Note: the PDK is modified. The flow below ran on ASAP7 with modified .lib files, in which the cells' delays, pin capacitances and power were randomly rescaled. The results are therefore not those of the original ASAP7. The other PDK files (.lef, .gds, wire RC) are unchanged.

==> src/rtl/uv_rom_arb.sv <==
// uv_rom_arb: two-master round-robin arbiter in front of a read-only memory.
// Master reads are forwarded to the ROM with zero latency.
// Master writes are absorbed locally and answered with an error response.
// Only one transaction is outstanding at a time.
//
// Ports:
//   clk, rst_n      clock, synchronous active-low reset
//   mst_req_*       per-master request channel (slice i = master i)
//   mst_rsp_*       per-master response channel (2-bit excp per master)
//   rom_req_*       request channel towards the ROM
//   rom_rsp_*       response channel from the ROM
module uv_rom_arb #(
  parameter int ALEN = 26,
  parameter int DLEN = 32,
  parameter int MLEN = DLEN / 8
) (
  input  logic              clk,
  input  logic              rst_n,
  input  logic [1:0]        mst_req_vld,
  output logic [1:0]        mst_req_rdy,
  input  logic [1:0]        mst_req_read,
  input  logic [2*ALEN-1:0] mst_req_addr,
  input  logic [2*MLEN-1:0] mst_req_mask,
  input  logic [2*DLEN-1:0] mst_req_data,
  output logic [1:0]        mst_rsp_vld,
  input  logic [1:0]        mst_rsp_rdy,
  output logic [3:0]        mst_rsp_excp,
  output logic [2*DLEN-1:0] mst_rsp_data,
  output logic              rom_req_vld,
  input  logic              rom_req_rdy,
  output logic              rom_req_read,
  output logic [ALEN-1:0]   rom_req_addr,
  output logic [MLEN-1:0]   rom_req_mask,
  output logic [DLEN-1:0]   rom_req_data,
  input  logic              rom_rsp_vld,
  output logic              rom_rsp_rdy,
  input  logic [1:0]        rom_rsp_excp,
  input  logic [DLEN-1:0]   rom_rsp_data
);

  typedef enum logic [1:0] {
    IDLE = 2'd0,
    WAIT = 2'd1,
    ERR  = 2'd2
  } state_t;

  state_t state_r;
  logic   ptr_r;        // preferred master when both request
  logic   owner_r;      // master that owns the outstanding transaction
  logic   lock_vld_r;   // a read was offered to the ROM but not taken
  logic   lock_idx_r;   // master that read was offered for

  logic   any_s;
  logic   grant_s;
  logic   grant_read_s;
  logic   accept_s;
  logic            own_vld_s;
  logic [1:0]      own_excp_s;
  logic [DLEN-1:0] own_data_s;

  // Grant selection: a stalled read keeps its grant so the ROM sees a stable
  // request; otherwise round-robin on the pointer, or the sole requester.
  always_comb begin
    any_s = |mst_req_vld;
    if (lock_vld_r && mst_req_vld[lock_idx_r]) begin
      grant_s = lock_idx_r;
    end else if (mst_req_vld == 2'b11) begin
      grant_s = ptr_r;
    end else if (mst_req_vld[1]) begin
      grant_s = 1'b1;
    end else begin
      grant_s = 1'b0;
    end
    grant_read_s = mst_req_read[grant_s];
  end

  // Request path: reads are forwarded to the ROM, writes are accepted locally.
  always_comb begin
    mst_req_rdy  = 2'b00;
    rom_req_vld  = 1'b0;
    accept_s     = 1'b0;
    rom_req_read = grant_read_s;
    rom_req_addr = grant_s ? mst_req_addr[2*ALEN-1:ALEN] : mst_req_addr[ALEN-1:0];
    rom_req_mask = grant_s ? mst_req_mask[2*MLEN-1:MLEN] : mst_req_mask[MLEN-1:0];
    rom_req_data = grant_s ? mst_req_data[2*DLEN-1:DLEN] : mst_req_data[DLEN-1:0];
    if (rst_n && (state_r == IDLE) && any_s) begin
      if (grant_read_s) begin
        rom_req_vld          = 1'b1;
        mst_req_rdy[grant_s] = rom_req_rdy;
        accept_s             = rom_req_rdy;
      end else begin
        mst_req_rdy[grant_s] = 1'b1;
        accept_s             = 1'b1;
      end
    end else begin
      accept_s = 1'b0;
    end
  end

  // Owner-side response: ROM pass-through in WAIT, local error in ERR.
  always_comb begin
    own_vld_s   = 1'b0;
    own_excp_s  = 2'b00;
    own_data_s  = {DLEN{1'b0}};
    rom_rsp_rdy = 1'b0;
    if (rst_n) begin
      case (state_r)
        WAIT: begin
          own_vld_s   = rom_rsp_vld;
          own_excp_s  = rom_rsp_excp;
          own_data_s  = rom_rsp_data;
          rom_rsp_rdy = mst_rsp_rdy[owner_r];
        end
        ERR: begin
          own_vld_s  = 1'b1;
          own_excp_s = 2'b01;
        end
        default: begin
          own_vld_s = 1'b0;
        end
      endcase
    end else begin
      own_vld_s = 1'b0;
    end
  end

  // Route the owner-side response onto the owner's slice; the other slice stays 0.
  always_comb begin
    if (owner_r) begin
      mst_rsp_vld  = {own_vld_s, 1'b0};
      mst_rsp_excp = {own_excp_s, 2'b00};
      mst_rsp_data = {own_data_s, {DLEN{1'b0}}};
    end else begin
      mst_rsp_vld  = {1'b0, own_vld_s};
      mst_rsp_excp = {2'b00, own_excp_s};
      mst_rsp_data = {{DLEN{1'b0}}, own_data_s};
    end
  end

  // Transaction FSM, round-robin pointer, owner and grant lock.
  always_ff @(posedge clk) begin
    if (!rst_n) begin
      state_r    <= IDLE;
      ptr_r      <= 1'b0;
      owner_r    <= 1'b0;
      lock_vld_r <= 1'b0;
      lock_idx_r <= 1'b0;
    end else begin
      case (state_r)
        IDLE: begin
          lock_vld_r <= rom_req_vld & ~rom_req_rdy;
          lock_idx_r <= grant_s;
          if (accept_s) begin
            ptr_r   <= ~grant_s;
            owner_r <= grant_s;
            state_r <= grant_read_s ? WAIT : ERR;
          end
        end
        WAIT: begin
          lock_vld_r <= 1'b0;
          if (rom_rsp_vld && mst_rsp_rdy[owner_r]) begin
            state_r <= IDLE;
          end
        end
        ERR: begin
          lock_vld_r <= 1'b0;
          if (mst_rsp_rdy[owner_r]) begin
            state_r <= IDLE;
          end
        end
        default: begin
          state_r    <= IDLE;
          lock_vld_r <= 1'b0;
        end
      endcase
    end
  end

endmodule

==> config.mk <==
export PLATFORM = asap7
export DESIGN_NAME = uv_rom_arb
export DESIGN_NICKNAME = d
export VERILOG_FILES = /design/src/rtl/uv_rom_arb.sv
export SDC_FILE = /design/constraint.sdc
export NUM_CORES = 1
export LEC_CHECK = 0
export ABC_AREA = 1
export BUFFER_PORTS_ARGS = -buffer_cell BUFx2_ASAP7_75t_R
export CORE_MARGIN = 1
export CORE_UTILIZATION = 38
export CORNER = TC
export CTS_CLUSTER_DIAMETER = 50
export DETAILED_ROUTE_END_ITERATION = 7
export PLACE_DENSITY = 0.89
export SLEW_MARGIN = 40
export SYNTH_ARGS = -nofsm -noshare
export SYNTH_HDL_FRONTEND = slang
export SYNTH_SLANG_ARGS = --single-unit
export TC_NLDM_LIB_FILES = /design/modified/asap7sc7p5t_AO_RVT_TT_nldm_211120.lib /design/modified/asap7sc7p5t_INVBUF_RVT_TT_nldm_220122.lib /design/modified/asap7sc7p5t_OA_RVT_TT_nldm_211120.lib /design/modified/asap7sc7p5t_SIMPLE_RVT_TT_nldm_211120.lib /design/modified/asap7sc7p5t_SEQ_RVT_TT_nldm_220123.lib
==> constraint.sdc <==
# times in ps, capacitances in fF
create_clock -name clk -period 625 [get_ports clk]
set_clock_uncertainty 15 [all_clocks]
set_input_delay 93.75 -clock clk [delete_from_list [all_inputs] [get_ports clk]]
set_output_delay 93.75 -clock clk [all_outputs]
set_load 2 [all_outputs]
==> asap7_excerpts/config.mk <==
# Some lines of asap7/config.mk
# A value set with ?= is a default, which the design's own settings replace.
export DONT_USE_CELLS          = *x1p*_ASAP7* *xp*_ASAP7*
export DONT_USE_CELLS          += SDF* ICG*
export MIN_ROUTING_LAYER       ?= M2
export MIN_CLK_ROUTING_LAYER   ?= M4
export MAX_ROUTING_LAYER       ?= M7
==> asap7_excerpts/tech.lef <==
# Some lines of asap7/lef/asap7_tech_1x_201209.lef
LAYER M2
  TYPE ROUTING ;
  DIRECTION HORIZONTAL ;
  WIDTH 0.018 ;
  PITCH 0.045 0.036 ;
END M2
LAYER M3
  TYPE ROUTING ;
  DIRECTION VERTICAL ;
  PITCH 0.036 ;
  WIDTH 0.018 ;
END M3
LAYER M4
  TYPE ROUTING ;
  DIRECTION HORIZONTAL ;
  PITCH 0.048 ;
  WIDTH 0.024 ;
END M4
LAYER M5
  TYPE ROUTING ;
  DIRECTION VERTICAL ;
  PITCH 0.048 ;
  WIDTH 0.024 ;
END M5
LAYER M6
  TYPE ROUTING ;
  DIRECTION HORIZONTAL ;
  PITCH 0.064 ;
  WIDTH 0.032 ;
END M6
LAYER M7
  TYPE ROUTING ;
  DIRECTION VERTICAL ;
  PITCH 0.064 ;
  WIDTH 0.032 ;
  TYPE ROUTING ;
  DIRECTION VERTICAL ;
END M7
# Some lines of asap7/lef/asap7sc7p5t_28_R_1x_220121a.lef
SITE asap7sc7p5t
  CLASS CORE ;
  SIZE 0.054 BY 0.270 ;
END asap7sc7p5t
==> asap7_excerpts/setRC.tcl <==
# Some lines of asap7/setRC.tcl
# Resistance in kohm and capacitance in fF, per um of wire. Final timing uses extracted values instead.
set_layer_rc -layer M2 -resistance 4.62311E-02 -capacitance 1.84542E-01
set_layer_rc -layer M3 -resistance 3.63251E-02 -capacitance 1.53955E-01
set_layer_rc -layer M4 -resistance 2.03083E-02 -capacitance 1.89434E-01
set_layer_rc -layer M5 -resistance 1.93005E-02 -capacitance 1.71593E-01
set_layer_rc -layer M6 -resistance 1.18619E-02 -capacitance 1.76146E-01
set_layer_rc -layer M7 -resistance 1.25311E-02 -capacitance 1.47030E-01
set_wire_rc -signal -resistance 3.23151E-02 -capacitance 1.73323E-01
set_wire_rc -clock -resistance 5.13971E-02 -capacitance 1.44549E-01
==> asap7_excerpts/modified/cells.lib <==
/* modified .lib (not the original values) */
/* Excerpt of the modified library that the flow read. It holds, for a selection of cell families,
   the type with the most total area after synthesis of the first run. Some cells of the worst setup
   path after layout of the first run are included. Some of that path's arcs have their delay table,
   with only the index points near the path's slews and loads. Of an arc's conditions, only those
   that set its delay on the path are kept. Further tables are examples, with their first few index
   points only. Units and nominal conditions, the same in each file, are given once. Other cells,
   attributes and tables are omitted. */
/* /design/modified/asap7sc7p5t_AO_RVT_TT_nldm_211120.lib (modified) */
library (asap7sc7p5t_AO_RVT_TT_nldm_211120) {
  delay_model : table_lookup;
  capacitive_load_unit (1,ff);
  leakage_power_unit : "1pW";
  time_unit : "1ps";
  voltage_unit : "1V";
  input_threshold_pct_fall : 50;
  input_threshold_pct_rise : 50;
  nom_voltage : 0.7;
  output_threshold_pct_fall : 50;
  output_threshold_pct_rise : 50;
  slew_lower_threshold_pct_fall : 10;
  slew_lower_threshold_pct_rise : 10;
  slew_upper_threshold_pct_fall : 90;
  slew_upper_threshold_pct_rise : 90;
  lu_table_template (delay_template_7x7_x1) {
    variable_1 : input_net_transition;
    variable_2 : total_output_net_capacitance;
  }
  power_lut_template (power_template_7x7_x1) {
    variable_1 : input_transition_time;
    variable_2 : total_output_net_capacitance;
  }
  cell (AO21x1_ASAP7_75t_R) {
    area : 0.08748;
    leakage_power () {
      value : 180.786;
    }
    pin (Y) {
      direction : output;
      function : "(A1 * A2) + (B)";
      internal_power () {
        related_pin : "B";
        when : "(!A1 * !A2)";
        rise_power (power_template_7x7_x1) {
          index_1 ("5, 10");
          index_2 ("0.72, 1.44");
          values ( \
            "0.0636754, 0.0662294", \
            "0.0610546, 0.0634643" \
          );
        }
      }
    }
    pin (A1) {
      direction : input;
      capacitance : 0.517103;
    }
    pin (A2) {
      direction : input;
      capacitance : 0.530119;
    }
    pin (B) {
      direction : input;
      capacitance : 0.530785;
    }
  }
  cell (AO21x2_ASAP7_75t_R) {
    area : 0.10206;
    pin (Y) {
      direction : output;
      function : "(A1 * A2) + (B)";
      timing () {
        related_pin : "B";
        timing_sense : positive_unate;
        timing_type : combinational;
        when : "(!A1 * A2)";
        cell_fall (delay_template_7x7_x1) {
          index_1 ("10, 20, 40");
          index_2 ("1.44, 2.88, 5.76");
          values ( \
            "32.7543, 37.0383, 44.1137", \
            "35.903, 40.2164, 47.295", \
            "41.9706, 46.2313, 53.2589" \
          );
        }
      }
    }
    pin (A1) {
      direction : input;
      capacitance : 0.517395;
    }
    pin (A2) {
      direction : input;
      capacitance : 0.531774;
    }
    pin (B) {
      direction : input;
      capacitance : 0.532375;
    }
  }
}
/* /design/modified/asap7sc7p5t_INVBUF_RVT_TT_nldm_220122.lib (modified) */
library (asap7sc7p5t_INVBUF_RVT_TT_nldm_211120) {
  lu_table_template (delay_template_7x7_x1) {
    variable_1 : input_net_transition;
    variable_2 : total_output_net_capacitance;
  }
  cell (BUFx2_ASAP7_75t_R) {
    area : 0.0729;
    pin (Y) {
      direction : output;
      function : "A";
      timing () {
        related_pin : "A";
        timing_sense : positive_unate;
        timing_type : combinational;
        cell_rise (delay_template_7x7_x1) {
          index_1 ("5, 10, 20");
          index_2 ("1.44, 2.88");
          values ( \
            "14.2255, 17.0106", \
            "15.7187, 18.4453", \
            "18.4324, 21.1775" \
          );
        }
        cell_fall (delay_template_7x7_x1) {
          index_1 ("10, 20");
          index_2 ("1.44, 2.88");
          values ( \
            "16.7281, 19.2765", \
            "19.7825, 22.2599" \
          );
        }
      }
    }
    pin (A) {
      direction : input;
      capacitance : 0.550307;
    }
  }
  cell (BUFx6f_ASAP7_75t_R) {
    area : 0.1458;
    leakage_power () {
      value : 1076.39;
    }
    pin (Y) {
      direction : output;
      function : "A";
    }
    pin (A) {
      direction : input;
      capacitance : 1.23896;
    }
  }
  cell (INVx1_ASAP7_75t_R) {
    area : 0.04374;
    leakage_power () {
      value : 95.1554;
    }
    pin (Y) {
      direction : output;
      function : "!A";
    }
    pin (A) {
      direction : input;
      capacitance : 0.508341;
    }
  }
  cell (INVx4_ASAP7_75t_R) {
    area : 0.08748;
    pin (Y) {
      direction : output;
      function : "!A";
      timing () {
        related_pin : "A";
        timing_sense : negative_unate;
        timing_type : combinational;
        cell_fall (delay_template_7x7_x1) {
          index_1 ("40, 80, 160");
          index_2 ("23.04, 46.08");
          values ( \
            "39.5388, 60.529", \
            "52.9979, 76.9443", \
            "71.0952, 104.096" \
          );
        }
      }
    }
    pin (A) {
      direction : input;
      capacitance : 1.91589;
    }
  }
}
/* /design/modified/asap7sc7p5t_OA_RVT_TT_nldm_211120.lib (modified) */
library (asap7sc7p5t_OA_RVT_TT_nldm_211120) {
  lu_table_template (delay_template_7x7_x1) {
    variable_1 : input_net_transition;
    variable_2 : total_output_net_capacitance;
  }
  cell (OAI21x1_ASAP7_75t_R) {
    area : 0.11664;
    leakage_power () {
      value : 278.769;
    }
    pin (Y) {
      direction : output;
      function : "(!A1 * !A2) + (!B)";
      timing () {
        related_pin : "A2";
        timing_sense : negative_unate;
        timing_type : combinational;
        cell_rise (delay_template_7x7_x1) {
          index_1 ("5, 10");
          index_2 ("5.76, 11.52, 23.04, 46.08");
          values ( \
            "23.6618, 41.2736, 76.4535, 146.773", \
            "24.7803, 42.3882, 77.5386, 147.879" \
          );
        }
      }
      timing () {
        related_pin : "B";
        timing_sense : negative_unate;
        timing_type : combinational;
        when : "(!A1 * A2)";
        cell_fall (delay_template_7x7_x1) {
          index_1 ("10, 20");
          index_2 ("0.72, 1.44, 2.88");
          values ( \
            "7.75417, 9.38718, 12.7204", \
            "9.81022, 11.855, 15.3047" \
          );
        }
      }
    }
    pin (A1) {
      direction : input;
      capacitance : 0.856548;
    }
    pin (A2) {
      direction : input;
      capacitance : 0.733423;
    }
    pin (B) {
      direction : input;
      capacitance : 0.963031;
    }
  }
}
/* /design/modified/asap7sc7p5t_SIMPLE_RVT_TT_nldm_211120.lib (modified) */
library (asap7sc7p5t_SIMPLE_RVT_TT_nldm_211120) {
  lu_table_template (delay_template_7x7_x1) {
    variable_1 : input_net_transition;
    variable_2 : total_output_net_capacitance;
  }
  power_lut_template (power_template_7x7_x1) {
    variable_1 : input_transition_time;
    variable_2 : total_output_net_capacitance;
  }
  cell (AND2x4_ASAP7_75t_R) {
    area : 0.1458;
    pin (Y) {
      direction : output;
      function : "(A * B)";
      timing () {
        related_pin : "B";
        timing_sense : positive_unate;
        timing_type : combinational;
        cell_fall (delay_template_7x7_x1) {
          index_1 ("80, 160");
          index_2 ("2.88, 5.76");
          values ( \
            "44.5166, 48.4311", \
            "58.7657, 63.0045" \
          );
        }
      }
    }
    pin (A) {
      direction : input;
      capacitance : 0.869397;
    }
    pin (B) {
      direction : input;
      capacitance : 0.838454;
    }
  }
  cell (AND3x4_ASAP7_75t_R) {
    area : 0.20412;
    leakage_power () {
      value : 683.028;
    }
    pin (Y) {
      direction : output;
      function : "(A * B * C)";
      internal_power () {
        related_pin : "C";
        rise_power (power_template_7x7_x1) {
          index_1 ("5, 10, 20");
          index_2 ("2.88, 5.76, 11.52");
          values ( \
            "0.250605, 0.259547, 0.270832", \
            "0.248211, 0.257313, 0.268844", \
            "0.244411, 0.252844, 0.26398" \
          );
        }
      }
    }
    pin (A) {
      direction : input;
      capacitance : 0.845674;
    }
    pin (B) {
      direction : input;
      capacitance : 0.809917;
    }
    pin (C) {
      direction : input;
      capacitance : 0.837072;
    }
  }
  cell (NAND2x1_ASAP7_75t_R) {
    area : 0.08748;
    leakage_power () {
      value : 132.291;
    }
    pin (Y) {
      direction : output;
      function : "(!A) + (!B)";
      timing () {
        related_pin : "A";
        timing_sense : negative_unate;
        timing_type : combinational;
        cell_rise (delay_template_7x7_x1) {
          index_1 ("5, 10");
          index_2 ("0.72, 1.44");
          values ( \
            "9.6507, 12.4074", \
            "11.246, 14.0932" \
          );
        }
      }
    }
    pin (A) {
      direction : input;
      capacitance : 0.871361;
    }
    pin (B) {
      direction : input;
      capacitance : 0.871491;
    }
  }
  cell (NOR2x1_ASAP7_75t_R) {
    area : 0.08748;
    leakage_power () {
      value : 122.274;
    }
    pin (Y) {
      direction : output;
      function : "(!A * !B)";
      timing () {
        related_pin : "A";
        timing_sense : negative_unate;
        timing_type : combinational;
        cell_rise (delay_template_7x7_x1) {
          index_1 ("5, 10");
          index_2 ("0.72, 1.44, 2.88");
          values ( \
            "12.8197, 16.695, 24.3296", \
            "14.8966, 18.8025, 26.4767" \
          );
        }
      }
    }
    pin (A) {
      direction : input;
      capacitance : 0.901224;
    }
    pin (B) {
      direction : input;
      capacitance : 0.915462;
    }
  }
  cell (OR2x2_ASAP7_75t_R) {
    area : 0.08748;
    leakage_power () {
      value : 429.532;
    }
    pin (Y) {
      direction : output;
      function : "(A) + (B)";
      timing () {
        related_pin : "A";
        timing_sense : positive_unate;
        timing_type : combinational;
        cell_rise (delay_template_7x7_x1) {
          index_1 ("5, 10");
          index_2 ("1.44, 2.88");
          values ( \
            "17.1949, 20.3303", \
            "18.8344, 21.9846" \
          );
        }
      }
    }
    pin (A) {
      direction : input;
      capacitance : 0.481381;
    }
    pin (B) {
      direction : input;
      capacitance : 0.494726;
    }
  }
  cell (XNOR2x2_ASAP7_75t_R) {
    area : 0.16038;
    leakage_power () {
      value : 395.017;
    }
    pin (Y) {
      direction : output;
      function : "(A * B) + (!A * !B)";
      timing () {
        related_pin : "A";
        timing_sense : positive_unate;
        timing_type : combinational;
        when : "B";
        cell_rise (delay_template_7x7_x1) {
          index_1 ("5, 10, 20");
          index_2 ("1.44, 2.88");
          values ( \
            "26.5895, 31.0768", \
            "27.9914, 32.4782", \
            "30.7212, 35.1931" \
          );
        }
      }
    }
    pin (A) {
      direction : input;
      capacitance : 0.807304;
    }
    pin (B) {
      direction : input;
      capacitance : 0.780489;
    }
  }
}
/* /design/modified/asap7sc7p5t_SEQ_RVT_TT_nldm_220123.lib (modified) */
library (asap7sc7p5t_SEQ_RVT_TT_nldm_220123) {
  lu_table_template (delay_template_7x7) {
    variable_1 : input_net_transition;
    variable_2 : total_output_net_capacitance;
  }
  power_lut_template (passive_power_template_7x1) {
    variable_1 : input_transition_time;
  }
  cell (DFFHQNx1_ASAP7_75t_R) {
    area : 0.2916;
    leakage_power () {
      value : 551.369;
    }
    pin (QN) {
      direction : output;
      function : "IQN";
      timing () {
        related_pin : "CLK";
        timing_sense : non_unate;
        timing_type : rising_edge;
        cell_rise (delay_template_7x7) {
          index_1 ("5, 10, 20");
          index_2 ("0.72, 1.44");
          values ( \
            "35.1642, 38.8189", \
            "36.4585, 40.1173", \
            "38.9022, 42.562" \
          );
        }
      }
    }
    pin (CLK) {
      direction : input;
      capacitance : 0.52221;
      internal_power () {
        when : "(!D * !QN)";
        fall_power (passive_power_template_7x1) {
          index_1 ("5, 10, 20");
          values ( \
            "0.407424, 0.404988, 0.400799" \
          );
        }
      }
    }
    pin (D) {
      direction : input;
      capacitance : 0.614704;
    }
    ff (IQN,IQNN) {
      clocked_on : "CLK";
      next_state : "!D";
    }
  }
}
(results with the modified .lib)
* Word level (Yosys, flattened, before mapping)
Index checks and enable logic that the tools add are counted.
** Storage, ports and cells
- Register bits :: 6
- Logic and storage cells :: 65
** Operators by class
- $lt $le $gt $ge :: 4
- Eq/ne operators :: 6
- Mux-type cells :: 36
- Bitwise gates (word level) :: 4
- Reductions and logical operators :: 10
** Operator list (number)
- two-way mux 32 bit :: 3
- two-way mux 64 bit :: 1
- two-way mux 26 bit :: 1
- two-way mux 1 bit :: 17
- two-way mux 2 bit :: 8
- two-way mux 4 bit :: 2
- < comparator 1 x 2 -> 1 bit (second input constant) :: 3
- inequality test 2 bit (second input constant) :: 3
- one-hot mux 2 bit (3 select lines) :: 1
- logical AND 1 bit :: 5
- equality test 2 bit (second input constant) :: 2
- one-hot mux 2 bit (2 select lines) :: 1
- AND reduction 2 bit :: 2
- AND reduction 3 bit :: 1
- AND 2 bit :: 1
- equality test 2 x 1 -> 1 bit (second input constant) :: 1
- logical NOT 2 bit :: 1
- NOT 1 bit :: 2
- one-hot mux 1 bit (2 select lines) :: 1
- OR reduction 2 bit :: 1
- AND 1 bit :: 1
- demux 1 bit (select 1 bit) :: 1
- >= comparator 1 bit (second input constant) :: 1

* Logic depth before layout (Yosys ltp)
Gate-level depths: netlist of the first run.
- Depth after elaboration :: 11
- Gate-level depth with buffers :: 9

* Worst setup path before layout of the first run
Ideal clock, no wire load.
- Path kind :: input to output
- Start :: input rst_n
- End :: output mst_rsp_data[25]
- Arrival time :: 218.1 ps
- Required time :: 516.2 ps
- Path slack :: 298.1 ps
- Cell stages on the path :: 6
- Cells stage by stage :: INVx2 OR3x1 INVx2 BUFx4f BUFx6f AND3x4
** On the way
- Longest elaborated chain between the ends :: 2
** RTL lines
- start: declaration :: RTL line 18 : input logic rst_n,
- two-way mux 32 bit :: RTL line 106 : if (rst_n) begin
- two-way mux 64 bit :: RTL line 129 : if (owner_r) begin
- end: declaration :: RTL line 28 : output logic [2*DLEN-1:0] mst_rsp_data,
No other way between the ends.

* Final worst setup path of the first run
- Start :: input mst_req_vld[0]
- End :: output rom_req_data[23]
** On the way
- Longest elaborated chain between the ends :: 5
** RTL lines
- start: declaration :: RTL line 19 : input logic [1:0] mst_req_vld,
- two-way mux 1 bit (implied by the code) (2 in series) :: RTL line 65 : if (lock_vld_r && mst_req_vld[lock_idx_r]) begin
- logical AND 1 bit :: RTL line 65
- two-way mux 1 bit (*) :: RTL line 65
- two-way mux 32 bit (*) :: RTL line 85 : rom_req_data = grant_s ? mst_req_data[2*DLEN-1:DLEN] : mst_req_data[DLEN-1:0];
- end: declaration :: RTL line 34 : output logic [DLEN-1:0] rom_req_data,
Every way passes the cells marked *; elsewhere a longest branch is shown, timed or not. The select of a mux whose other input is x is not followed.

* The excerpt's cells in the synthesized netlist of the first run
** Cells by type
- AND3x4 :: number 30, area 6.124 µm²
- AO21x1 :: number 58, area 5.074 µm²
- DFFHQNx1 :: number 6, area 1.750 µm²
- BUFx6f :: number 9, area 1.312 µm²
- AND2x4 :: number 8, area 1.166 µm²
- BUFx2 :: number 16, area 1.166 µm²
- OAI21x1 :: number 9, area 1.050 µm²
- NAND2x1 :: number 11, area 0.962 µm²
- AO21x2 :: number 8, area 0.816 µm²
- INVx1 :: number 14, area 0.612 µm²
- OR2x2 :: number 4, area 0.350 µm²
- NOR2x1 :: number 3, area 0.262 µm²
- XNOR2x2 :: number 1, area 0.160 µm²
- INVx4 :: number 1, area 0.087 µm²
- types not in the excerpt (12) :: number 106, area 9.419 µm²
- all cells :: number 284, area 30.312 µm²

* Cell delays on the worst setup path of the routed design of the first run
Extracted parasitics: loads include the wires, and delays are computed at the effective capacitance, not at the whole load.
** Start of the path
- Path kind :: input to output
- Input arrival :: 93.8 ps
** Arc by arc
- BUFx2 :: timing arc A -> Y, edges rise -> rise, input wire delay 0.2 ps, input transition 0.6 ps, fanout 2, output load 1.97 fF, cell delay 13.9 ps, output arrival 107.8 ps
- OAI21x1 :: timing arc B -> Y, edges rise -> fall, input wire delay 0.1 ps, input transition 10.9 ps, fanout 1, output load 0.81 fF, cell delay 8.1 ps, output arrival 116.1 ps
- OAI21x1 :: timing arc A2 -> Y, edges fall -> rise, input wire delay 0.1 ps, input transition 9.1 ps, fanout 20, output load 15.25 fF, cell delay 52.5 ps, output arrival 168.7 ps
- INVx4 :: timing arc A -> Y, edges rise -> fall, input wire delay 0.4 ps, input transition 113.1 ps, fanout 64, output load 39.99 fF, cell delay 73.6 ps, output arrival 242.7 ps
- AND2x4 :: timing arc B -> Y, edges fall -> fall, input wire delay 12.2 ps, input transition 123.5 ps, fanout 1, output load 0.64 fF, cell delay 49.1 ps, output arrival 303.9 ps
- AO21x2 :: timing arc B -> Y, edges fall -> fall, input wire delay 0.0 ps, input transition 12.2 ps, fanout 1, output load 0.73 fF, cell delay 31.3 ps, output arrival 335.3 ps
- BUFx2 :: timing arc A -> Y, edges fall -> fall, input wire delay 0.1 ps, input transition 13.3 ps, fanout 1, output load 2.34 fF, cell delay 19.2 ps, output arrival 354.6 ps
** End of the path
- Arrival time :: 354.8 ps
- Required time :: 516.2 ps
- Path slack :: 161.4 ps

(results with the modified .lib)
==> load_flow_metrics.sql, run 1 <==
INSERT INTO impl_metrics (metric_group, metric, value, unit) VALUES
('floorplan', 'floorplan.die.width', '10.9', 'µm'),
('sta', 'max_clock_freq', '2.16', 'GHz'),
('grt', 'maximum_number_of_pins_on_one_net_before_global_route_repair', '70', ''),
('routing', 'number_of_drc_violations_after_detailed_routing', '0', ''),
('pwr', 'vdd_drop_max', '0.00101', 'V'),
('synthesis', 'post_synthesis_average_cell_area', '0.107', 'µm²'),
('placement', 'gp_routability_congestion', '0.622', ''),
('sta', 'post-route-min-period', '464', 'ps'),
('critical_path', 'worst_ep_required_time', '516', 'ps'),
('routing', 'antenna_violating_nets_left', '0', ''),
('critical_path', 'critical_path.startpoint_type', 'input port', ''),
('cts', 'tritoncts_clock_tree', 'built', ''),
('finish', 'final_util', '68.8', '%'),
('cts', 'cts-buffers-inserted', '3', ''),
('synthesis', 'syn_nets', '452', ''),
('finish', 'num_antenna_cells', '0', ''),
('floorplan', 'ios', '305', ''),
('job', 'max_capacitance_violation_total', '0', ''),
('hold_path', 'min_path_cells', '1', ''),
('critical_path', 'rr_startpoint', 'owner_r$_SDFFE_PN0P_', ''),
('critical_path', 'r2r-end', 'state_r[0]$_SDFFE_PN0P_', ''),
('synthesis', 'synth_top_cell_by_area', 'AND3x4_ASAP7_75t_R', ''),
('critical_path', 'critical_path.n_buffers_inverters', '3', ''),
('synthesis', 'post_synth_inst_count', '284', ''),
('grt', 'grt_first_pass_wirelength', '2.00', 'mm'),
('critical_path', 'critical_path_peak_fanout', '64', ''),
('finish', 'flow.area_growth_from_synthesis', '73.5', '%'),
('routing', 'via_count', '3935', ''),
('sta', 'final-max-slew-violation-count', '0', ''),
('critical_path', 'cell_with_the_largest_stage_delay_on_the_worst_path', 'INVx4_ASAP7_75t_R', ''),
('pwr', 'switching_power', '0.0000764', 'W'),
('synthesis', 'synthTopCellsByCount', 'AO21x1_ASAP7_75t_R, AND2x2_ASAP7_75t_R, AND3x1_ASAP7_75t_R', ''),
('placement', 'dp_hpwl', '1.20', 'mm'),
('synthesis', 'seq_area_frac_synth', '5.77', '%'),
('cts', 'postCtsSetupBuffers', '0', ''),
('synthesis', 'synthesis.area', '30.3', 'µm²'),
('pwr', 'seq_power_share', '9.9', '%'),
('floorplan', 'initial_utilization', '39.6', '%'),
('critical_path', 'cp_num_cells', '7', ''),
('routing', 'detailedRoute.firstPassIterationCount', '3', ''),
('critical_path', 'crit_chain', 'BUFx2 -> OAI21x1 -> OAI21x1 -> INVx4 -> AND2x4 -> AO21x2 -> BUFx2', ''),
('cts', 'htree_levels', '1', ''),
('synthesis', 'async_reset_ff_share', '0', '%'),
('finish', 'nFillCells', '448', ''),
('pwr', 'power_density', '3030', 'mW/mm²'),
('synthesis', 'ys_types', '26', ''),
('synthesis', 'ys_seq_elements', '6', ''),
('synthesis', 'synthFlopType', 'DFFHQNx1_ASAP7_75t_R', ''),
('critical_path', 'critPathTopFamily', 'buffers and inverters', ''),
('grt', 'first_global_vias', '3789', ''),
('finish', 'combined_area_of_the_multi_input_logic_cells', '24.8', 'µm²'),
('sta', 'max_slew_margin', '48.3', '%'),
('critical_path', 'worst_setup_path_startpoint', 'mst_req_vld[0]', ''),
('sta', 'finish_stage_setup_viols', '0', ''),
('critical_path', 'timing.reg2reg.worst_path_depth', '9', ''),
('sta', 'hold_viol_final', '0', ''),
('status', 'status', 'complete, no violations', ''),
('critical_path', 'worst_ep_arrival_time', '355', 'ps'),
('critical_path', 'r2r_slack', '351', 'ps'),
('routing', 'detail_route.wirelength.m2', '382', 'µm'),
('sta', 'final.period_utilization', '74.2', '%'),
('sta', 'grt_setup_unrepaired', 'no', ''),
('cts', 'clk_pin_slew', '11', 'ps'),
('sta', 'final.setup.tns', '0', 'ps'),
('routing', 'totalWireLength', '1.38', 'mm'),
('pwr', 'report.power.total', '0.000159', 'W'),
('pwr', 'clock_power_share', '6.3', '%'),
('hold_path', 'min-delay-path-class', 'flop to flop', ''),
('pwr', 'switching_share', '47.9', '%'),
('finish', 'final_layout_size_suffix_gt1_share', '75.2', '%'),
('pwr', 'power_frac_comb', '83.8', '%');
==> metrics by stage <==
stage / area, µm² / setup WS (ps) / hold WS (ps) / std cells
floorplan: 30.3 / 298 / 29.5 / 284
global placement: 51.7 / 169 / 31.3 / 626
detailed placement: 51.7 / 165 / 31.5 / 626
CTS: 52.0 / 133 / 31.5 / 629
global route: 52.6 / 149 / 33.7 / 633
finish: 52.6 / 161 / 30.9 / 633
==> sequential cells by signal (all words and copies together) (netlist names) <==
signal / flops
lock_vld_r: 1
ptr_r: 1
state_r: 2
lock_idx_r: 1
owner_r: 1
==> worst min path at each step <==
stage,startpoint,end
after floorplan,ptr_r$_SDFFE_PN0P_,ptr_r$_SDFFE_PN0P_
after global placement,ptr_r$_SDFFE_PN0P_,ptr_r$_SDFFE_PN0P_
after detailed placement,ptr_r$_SDFFE_PN0P_,ptr_r$_SDFFE_PN0P_
after CTS,ptr_r$_SDFFE_PN0P_,ptr_r$_SDFFE_PN0P_
after global routing,ptr_r$_SDFFE_PN0P_,ptr_r$_SDFFE_PN0P_
final,ptr_r$_SDFFE_PN0P_,ptr_r$_SDFFE_PN0P_
==> cells in the final DEF, fill, tap and decap left out, types with 4 or more instances in the layout <==
cell type	synthesis	final
AO21x2_ASAP7_75t_R	8	8
DFFHQNx1_ASAP7_75t_R	6	6
AND2x4_ASAP7_75t_R	8	8
BUFx2_ASAP7_75t_R	16	307
AO21x1_ASAP7_75t_R	58	58
INVx1_ASAP7_75t_R	14	14
NAND2x1_ASAP7_75t_R	11	11
AND3x1_ASAP7_75t_R	36	36
OAI21x1_ASAP7_75t_R	9	9
AND3x4_ASAP7_75t_R	30	30
AND2x2_ASAP7_75t_R	55	55
OR2x2_ASAP7_75t_R	4	4
==> power groups by stage <==
stage	Clock, W	Sequential [W]	Combinational (W)
3_5_place_dp	0	0.0000172	0.000130
4_1_cts	0.0000102	0.0000170	0.000131
2_1_floorplan	0	0.0000152	0.0000861
6_report	0.0000100	0.0000159	0.000134
5_1_grt	0.0000108	0.0000161	0.000139
3_3_place_gp	0	0.0000171	0.000129
==> final cells by class <==
cell class                      instances  area share, %
Sequential cell                         6           3.33
Timing Repair Buffer                  310           43.7
Inverter                               19           1.80
Clock buffer                            3          0.416
Multi-Input combinational cell        231           47.2
Tap cell                               64           3.55
==> metal layers <==
metal | vias up | GRT usage, %
M1 | 1523 | -
M2 | 1852 | 22.4
M3 | 403 | 25.7
M4 | 157 | 9.80
M5 | 0 | 6.42
M6 | 0 | 0
M7 | - | 0
==> logic make-up (layout without fill, tap and decap cells) <==
family	after synthesis	after routing	synth area share, %
and+or+nand+nor	151	151	57.0
xor gates and xnor gates	1	1	0.529
AOI/OAI and AO/OA	79	79	24.4
DFF	6	6	5.77
buffers and inverters	47	332	12.3
Note: power is estimated with default switching activity, not from simulation.
==> run 2: changes to the inputs <==
- ABC_AREA: 1 -> 0
- CORE_UTILIZATION: 38 -> 32
- PLACE_DENSITY: 0.89 -> 0.84
- clock period: 625 -> 470 ps (I/O delays scaled with it)
(results with the modified .lib)
==> run 2 against run 1 <==
Effect of this change: die area is 2.2% lower; combinational power shrank 18%; area after synthesis is 18% lower; clock power up 34%; sequential power fell by 13%; via count shrank 2.6%; core utilization decreased by 6.5 points; critical endpoint is now rom_req_data[15]; highest routed layer unchanged.
==> load_flow_metrics.sql, run 2 <==
INSERT INTO impl_metrics (metric_group, metric, value, unit) VALUES
('sta', 'transition_time_at_the_pin_with_the_least_slew_margin', '114', 'ps'),
('grt', 'groute.layer.m3.usage', '21.6', '%'),
('routing', 'antenna_violating_nets_left', '0', ''),
('pwr', 'clock_power_share', '9.8', '%'),
('cts', 'cts-buffers-inserted', '3', ''),
('grt', 'maximum_number_of_pins_on_one_net_before_global_route_repair', '61', ''),
('finish', 'flow.area_growth_from_synthesis', '89.5', '%'),
('cts', 'postCtsSetupBuffers', '0', ''),
('cts', 'clk_root_buffer_cell', 'BUFx2_ASAP7_75t_R', ''),
('pwr', 'switching_power', '0.0000579', 'W'),
('finish', 'num_antenna_cells', '0', ''),
('critical_path', 'worst_ep_required_time', '385', 'ps'),
('floorplan', 'die_area', '117', 'µm²'),
('cts', 'cts_buffer_depth', '2', ''),
('grt', 'grt.m2_usage', '21.7', '%'),
('placement', 'gp_routability_congestion', '0.605', ''),
('grt', 'global_route.overflow_total', '0', ''),
('critical_path', 'max_stage_delay', '47', 'ps'),
('synthesis', 'ys_types', '20', ''),
('synthesis', 'syn_nets', '441', ''),
('synthesis', 'synthesis.area', '24.8', 'µm²'),
('pwr', 'leakage', '115', 'nW'),
('routing', 'totalWireLength', '1.25', 'mm'),
('synthesis', 'synth-warning-count', '1', ''),
('routing', 'via_per_inst', '6.21', ''),
('floorplan', 'initial_utilization', '32.9', '%'),
('pwr', 'seq_power_share', '10.1', '%'),
('grt', 'gr-usage-all-layers', '11.9', '%'),
('cts', 'clk_pin_slew', '11', 'ps'),
('grt', 'grt_first_pass_wirelength', '1.76', 'mm'),
('pwr', 'vdd_drop_max', '0.000703', 'V'),
('routing', 'detailedRoute.firstPassIterationCount', '3', ''),
('hold_path', 'min-delay-path-class', 'flop to flop', ''),
('finish', 'largest_register_ffs', '2', ''),
('synthesis', 'post_synth_inst_count', '273', ''),
('critical_path', 'critPathTopFamily', 'compound AO/OA/AOI/OAI gates', ''),
('synthesis', 'synth_top_area_share', '25.7', '%'),
('pwr', 'p_int', '0.0000793', 'W'),
('critical_path', 'critical_path_peak_fanout', '60', ''),
('critical_path', 'worst_ep_arrival_time', '311', 'ps'),
('routing', 'number_of_drc_violations_after_detailed_routing', '0', ''),
('floorplan', 'ios', '305', ''),
('cts', 'numClockSinks', '6', ''),
('cts', 'number_of_buffers_inserted_by_hold_repair_at_cts', '0', ''),
('sta', 'post-route-min-period', '397', 'ps'),
('floorplan', 'row_count', '32', ''),
('sta', 'final.setup.tns', '0', 'ps'),
('critical_path', 'cp_num_cells', '7', ''),
('synthesis', 'synth_area_leaders', 'AND3x1_ASAP7_75t_R, AND2x2_ASAP7_75t_R, AO21x1_ASAP7_75t_R', ''),
('cts', 'cts.repair.resized', '0', ''),
('sta', 'timing.hold.ws', '43.3', 'ps'),
('critical_path', 'crit_chain', 'AND2x4 -> AO21x2 -> AOI21x1 -> BUFx3 -> AND2x2 -> AO21x1 -> BUFx2', ''),
('finish', 'nFillCells', '461', ''),
('routing', 'drt_first_iter_violations', '106', ''),
('synthesis', 'ys_seq_elements', '6', ''),
('cts', 'htree_levels', '1', ''),
('routing', 'via_count', '3831', ''),
('critical_path', 'critical_path.startpoint_type', 'flop', ''),
('pwr', 'power_density', '2920', 'mW/mm²'),
('routing', 'drt-wirelength-per-cell', '2.03', 'µm'),
('cts', 'tritoncts_clock_tree', 'built', ''),
('pwr', 'power_frac_comb', '80.1', '%'),
('job', 'max_capacitance_violation_total', '0', ''),
('floorplan', 'die_height', '10.8', 'µm'),
('synthesis', 'seq_area_frac_synth', '7.05', '%'),
('grt', 'grt_use_m4', '7.49', '%'),
('sta', 'max_slew_margin', '64.2', '%'),
('synthesis', 'yosysMostFrequentCell', 'AND3x1_ASAP7_75t_R', ''),
('sta', 'final-max-slew-violation-count', '0', ''),
('status', 'status', 'complete, no violations', ''),
('synthesis', 'post_synthesis_average_cell_area', '0.0910', 'µm²'),
('synthesis', 'synthFlopType', 'DFFHQNx1_ASAP7_75t_R', ''),
('placement', 'dp_hpwl', '1.10', 'mm'),
('finish', 'final_nets', '723', ''),
('pwr', 'switching_share', '42.2', '%'),
('sta', 'grt_setup_unrepaired', 'no', ''),
('critical_path', 'critical_path.n_buffers_inverters', '2', ''),
('sta', 'max_clock_freq', '2.52', 'GHz'),
('sta', 'finish_stage_setup_viols', '0', ''),
('finish', 'regMostFlops', 'state_r', ''),
('hold_path', 'min_path_cells', '3', ''),
('critical_path', 'timing.reg2reg.worst_path_depth', '5', ''),
('placement', 'port-buffer-count', '304', ''),
('synthesis', 'async_reset_ff_share', '0', '%'),
('sta', 'hold_viol_final', '0', ''),
('floorplan', 'floorplan.die.width', '10.8', 'µm'),
('grt', 'first_global_vias', '3707', ''),
('finish', 'final_layout_size_suffix_gt1_share', '70.2', '%'),
('finish', 'layout_commonest_cell', 'BUFx2_ASAP7_75t_R', ''),
('cts', 'clock_latency', '31', 'ps'),
('synthesis', 'synthTopCellsByCount', 'AND3x1_ASAP7_75t_R, AND2x2_ASAP7_75t_R, AO21x1_ASAP7_75t_R', ''),
('finish', 'most-common-layout-cells', 'BUFx2_ASAP7_75t_R, AND3x1_ASAP7_75t_R, AND2x2_ASAP7_75t_R', ''),
('synthesis', 'synth_top_cell_by_area', 'AND3x1_ASAP7_75t_R', ''),
('critical_path', 'critical_path_class', 'flop to primary output', ''),
('critical_path', 'crit_end_element', 'primary output', ''),
('critical_path', 'cell_with_the_largest_stage_delay_on_the_worst_path', 'BUFx3_ASAP7_75t_R', ''),
('sta', 'final.period_utilization', '84.4', '%'),
('floorplan', 'core_area', '75.6', 'µm²'),
('grt', 'grt-busiest-layer', 'M2', '');
run 2: changes by cell type after synthesis, sizes merged, moves of 2 or more:
| cell | delta |
|---|---|
| INV | -10 |
| OR2 | -4 |
| OA211 | +2 |
| NOR2 | -3 |
| NAND2 | -6 |
| BUF | +5 |
| AND2 | +5 |
| OAI21 | -8 |
| OR3 | -2 |
| AND3 | +7 |
run 2: final timing paths:
check | start | endpoint | slack [ps]
worst max register to register | lock_vld_r$_SDFF_PN0_ | lock_idx_r$_SDFFE_PN0P_ | 211
worst max-delay path | ptr_r$_SDFFE_PN0P_ | rom_req_data[15] | 73
worst min register to register | ptr_r$_SDFFE_PN0P_ | ptr_r$_SDFFE_PN0P_ | 43
worst min-delay path | ptr_r$_SDFFE_PN0P_ | ptr_r$_SDFFE_PN0P_ | 43
run 2: power groups by stage:
stage | registers, W | clock network, W | logic, W
6_report | 0.0000138 | 0.0000134 | 0.000110
5_1_grt | 0.0000139 | 0.0000142 | 0.000115
4_1_cts | 0.0000138 | 0.0000134 | 0.000110
3_5_place_dp | 0.0000141 | 0 | 0.000110
3_3_place_gp | 0.0000140 | 0 | 0.000109
2_1_floorplan | 0.0000139 | 0 | 0.0000590
run 2: per-layer routing:
metal	up-vias	routed length, µm
M1	1496	-
M2	1717	327
M3	412	503
M4	206	233
M5	0	187
M6	0	0
M7	-	0
run 2: cell families after synthesis:
family | share of synthesized area (%)
simple gates | 52.4
compound gates | 28.7
buf+inv | 11.9
flops | 7.05
run 2: per-stage QoR:
step / worst slack, ps / cell area [µm²] / utilization, % / power [W] / cells
after CTS: 81.2 / 47.0 / 62.2 / 0.000138 / 617
after global placement: 123 / 46.8 / 62.0 / 0.000123 / 614
after detailed placement: 115 / 46.8 / 62.0 / 0.000124 / 614
final: 73.5 / 47.0 / 62.2 / 0.000137 / 617
after floorplan: 164 / 24.8 / - / 0.0000729 / 273
after global routing: 65.6 / 47.0 / 62.2 / 0.000143 / 617
run 2: area by class of cell:
class | count | area (µm²) | share of cell area (%)
Timing Repair Buffer | 310 | 22.7 | 48.2
Multi-Input combinational cell | 225 | 20.1 | 42.8
Tap cell | 64 | 1.87 | 3.97
Sequential cell | 6 | 1.75 | 3.72
Inverter | 9 | 0.394 | 0.837
Clock buffer | 3 | 0.219 | 0.465
run 2: tightest hold or removal path, cell delays in order (launching register included):
cell and delay [ps]:
DFFHQNx1_ASAP7_75t_R 38, INVx1_ASAP7_75t_R 10, NAND2x1_ASAP7_75t_R 11, OAI21x1_ASAP7_75t_R 7
==> run 3: changes to the inputs <==
- clock period: 470 -> 400 ps (I/O delays scaled with it)
(results with the modified .lib)
==> run 3 against run 2 <==
Effect of this change: combinational power rose by 17%; routed wire length decreased by 0.80%; sequential power rose by 18%; first-iteration DRC count rose by 65%; sequential share of layout area is essentially flat; clock power rose by 16%; global-route usage decreased by 0.14 points; hold slack better by 0.37 ps; worst setup slack worse by 48 ps; non-clock buffer count fell by 1; largest power group unchanged; highest routed layer unchanged.
==> load_flow_metrics.sql, run 3 (synthesis gave the netlist of run 2 again) <==
INSERT INTO impl_metrics (metric_group, metric, value, unit) VALUES
('cts', 'tritoncts_clock_tree', 'built', ''),
('sta', 'max_clock_freq', '2.67', 'GHz'),
('cts', 'cts_buffer_depth', '2', ''),
('cts', 'cts.repair.resized', '0', ''),
('pwr', 'clock_power_share', '9.7', '%'),
('pwr', 'report.power.total', '0.000161', 'W'),
('hold_path', 'min-delay-path-class', 'flop to flop', ''),
('critical_path', 'crit_end_element', 'primary output', ''),
('sta', 'final-max-slew-violation-count', '0', ''),
('sta', 'max_slew_margin', '64.4', '%'),
('finish', 'most-common-layout-cells', 'BUFx2_ASAP7_75t_R, AND3x1_ASAP7_75t_R, AND2x2_ASAP7_75t_R', ''),
('floorplan', 'floorplan.die.width', '10.8', 'µm'),
('job', 'max_capacitance_violation_total', '0', ''),
('sta', 'final.period_utilization', '93.7', '%'),
('grt', 'maximum_number_of_pins_on_one_net_before_global_route_repair', '68', ''),
('sta', 'hold_viol_final', '0', ''),
('pwr', 'leakage', '114', 'nW'),
('critical_path', 'critical_path_class', 'flop to primary output', ''),
('finish', 'final_nets', '722', ''),
('pwr', 'switching_share', '42.0', '%'),
('routing', 'totalWireLength', '1.24', 'mm'),
('cts', 'number_of_buffers_inserted_by_hold_repair_at_cts', '0', ''),
('floorplan', 'die_area', '117', 'µm²'),
('critical_path', 'max_stage_delay', '48', 'ps'),
('critical_path', 'r2r_slack', '126', 'ps'),
('sta', 'transition_time_at_the_pin_with_the_least_slew_margin', '114', 'ps'),
('finish', 'flow.area_growth_from_synthesis', '89.4', '%'),
('placement', 'dp_hpwl', '1.09', 'mm'),
('pwr', 'vdd_drop_max', '0.000852', 'V'),
('critical_path', 'worst_ep_arrival_time', '300', 'ps'),
('routing', 'drt-wirelength-per-cell', '2.02', 'µm'),
('placement', 'port-buffer-count', '304', ''),
('finish', 'regMostFlops', 'state_r', ''),
('placement', 'numPlacedInstances', '613', ''),
('grt', 'global_route.overflow_total', '0', ''),
('status', 'status', 'complete, no violations', ''),
('routing', 'drt_first_iter_violations', '175', ''),
('critical_path', 'crit_chain', 'AND2x4 -> AO21x2 -> AOI21x1 -> BUFx3 -> AND2x2 -> AO21x1 -> BUFx2', ''),
('critical_path', 'critPathTopFamily', 'compound AO/OA/AOI/OAI gates', ''),
('sta', 'timing.hold.ws', '43.7', 'ps'),
('routing', 'via_count', '3820', ''),
('finish', 'layout.area.seq', '1.75', 'µm²'),
('floorplan', 'ios', '305', ''),
('cts', 'numClockSinks', '6', ''),
('grt', 'grt_first_pass_wirelength', '1.74', 'mm'),
('routing', 'antenna_violating_nets_left', '0', ''),
('floorplan', 'initial_utilization', '32.9', '%'),
('routing', 'detailedRoute.firstPassIterationCount', '3', ''),
('critical_path', 'cell_with_the_largest_stage_delay_on_the_worst_path', 'BUFx3_ASAP7_75t_R', ''),
('critical_path', 'critical_path_peak_fanout', '62', ''),
('finish', 'num_antenna_cells', '0', ''),
('placement', 'gp_routability_congestion', '0.587', ''),
('grt', 'gr-usage-all-layers', '11.8', '%'),
('routing', 'number_of_drc_violations_after_detailed_routing', '0', ''),
('finish', 'layout_commonest_cell', 'BUFx2_ASAP7_75t_R', ''),
('critical_path', 'worst_ep_required_time', '325', 'ps'),
('cts', 'clk_pin_slew', '11', 'ps'),
('cts', 'htree_levels', '1', ''),
('pwr', 'power_frac_comb', '80.2', '%'),
('sta', 'post-route-min-period', '375', 'ps'),
('pwr', 'power_density', '3420', 'mW/mm²'),
('finish', 'nFillCells', '447', ''),
('grt', 'first_global_vias', '3600', ''),
('cts', 'postCtsSetupBuffers', '0', ''),
('floorplan', 'core_area', '75.6', 'µm²'),
('finish', 'final_layout_size_suffix_gt1_share', '70.1', '%'),
('pwr', 'switching_power', '0.0000676', 'W'),
('floorplan', 'die_height', '10.8', 'µm'),
('routing', 'via_per_inst', '6.20', ''),
('finish', 'final_cells', '616', ''),
('critical_path', 'critical_path.startpoint_type', 'flop', ''),
('critical_path', 'critical_path.n_buffers_inverters', '2', ''),
('finish', 'combined_area_of_the_multi_input_logic_cells', '20.1', 'µm²'),
('finish', 'largest_register_ffs', '2', ''),
('sta', 'finish_stage_setup_viols', '0', ''),
('pwr', 'p_int', '0.0000933', 'W'),
('cts', 'clock_latency', '30', 'ps'),
('sta', 'grt_setup_unrepaired', 'no', ''),
('cts', 'clk_root_buffer_cell', 'BUFx2_ASAP7_75t_R', ''),
('cts', 'cts-buffers-inserted', '3', ''),
('pwr', 'seq_power_share', '10.1', '%'),
('floorplan', 'row_count', '32', ''),
('sta', 'final.setup.tns', '0', 'ps');
## run 3: path summary, 6_finish.rpt
| path | end | from | cells past startpoint |
|---|---|---|---|
| max | rom_req_data[26] | ptr_r$_SDFFE_PN0P_ | 7 |
| min | ptr_r$_SDFFE_PN0P_ | ptr_r$_SDFFE_PN0P_ | 3 |
| max reg2reg | state_r[0]$_SDFFE_PN0P_ | ptr_r$_SDFFE_PN0P_ | 6 |
| min reg2reg | ptr_r$_SDFFE_PN0P_ | ptr_r$_SDFFE_PN0P_ | 3 |
## run 3: routing by layer
layer / track usage (%) / wire length (µm) / vias up
M7: 0 / 0 / -
M6: 0 / 0 / 0
M5: 9.30 / 199 / 0
M4: 7.38 / 225 / 210
M3: 20.5 / 484 / 397
M2: 21.5 / 332 / 1719
M1: - / - / 1494
## run 3: cell type report
class,count,area share [%]
clock buffers,3,0.465
inverters,9,0.837
multi-input cells,225,42.8
flip-flops and latches,6,3.72
well taps,64,3.97
repair buffers,309,48.2
## run 3: power by group through the flow
stage / Sequential, W / Clock [W] / Combinational [W]
CTS: 0.0000163 / 0.0000157 / 0.000130
detailed placement: 0.0000165 / 0 / 0.000130
finish: 0.0000163 / 0.0000156 / 0.000129
global route: 0.0000164 / 0.0000169 / 0.000135
global placement: 0.0000165 / 0 / 0.000128
floorplan: 0.0000164 / 0 / 0.0000693
## run 3: worst reg2reg max path: cells and delay by family, from the launching register on
family	cells	stage delay, ps
AO/OA/AOI/OAI	4	168
flip-flops	1	40
AND/OR/NAND/NOR	1	25
buffers and inverters	1	22
## run 3: stage by stage
stage / utilization [%] / area, µm² / setup slack [ps]
floorplan: - / 24.8 / 107
global placement: 61.9 / 46.8 / 68.3
detailed placement: 61.9 / 46.8 / 64.1
CTS: 62.2 / 47.0 / 31.5
global route: 62.2 / 47.0 / 17.7
finish: 62.2 / 47.0 / 25.3
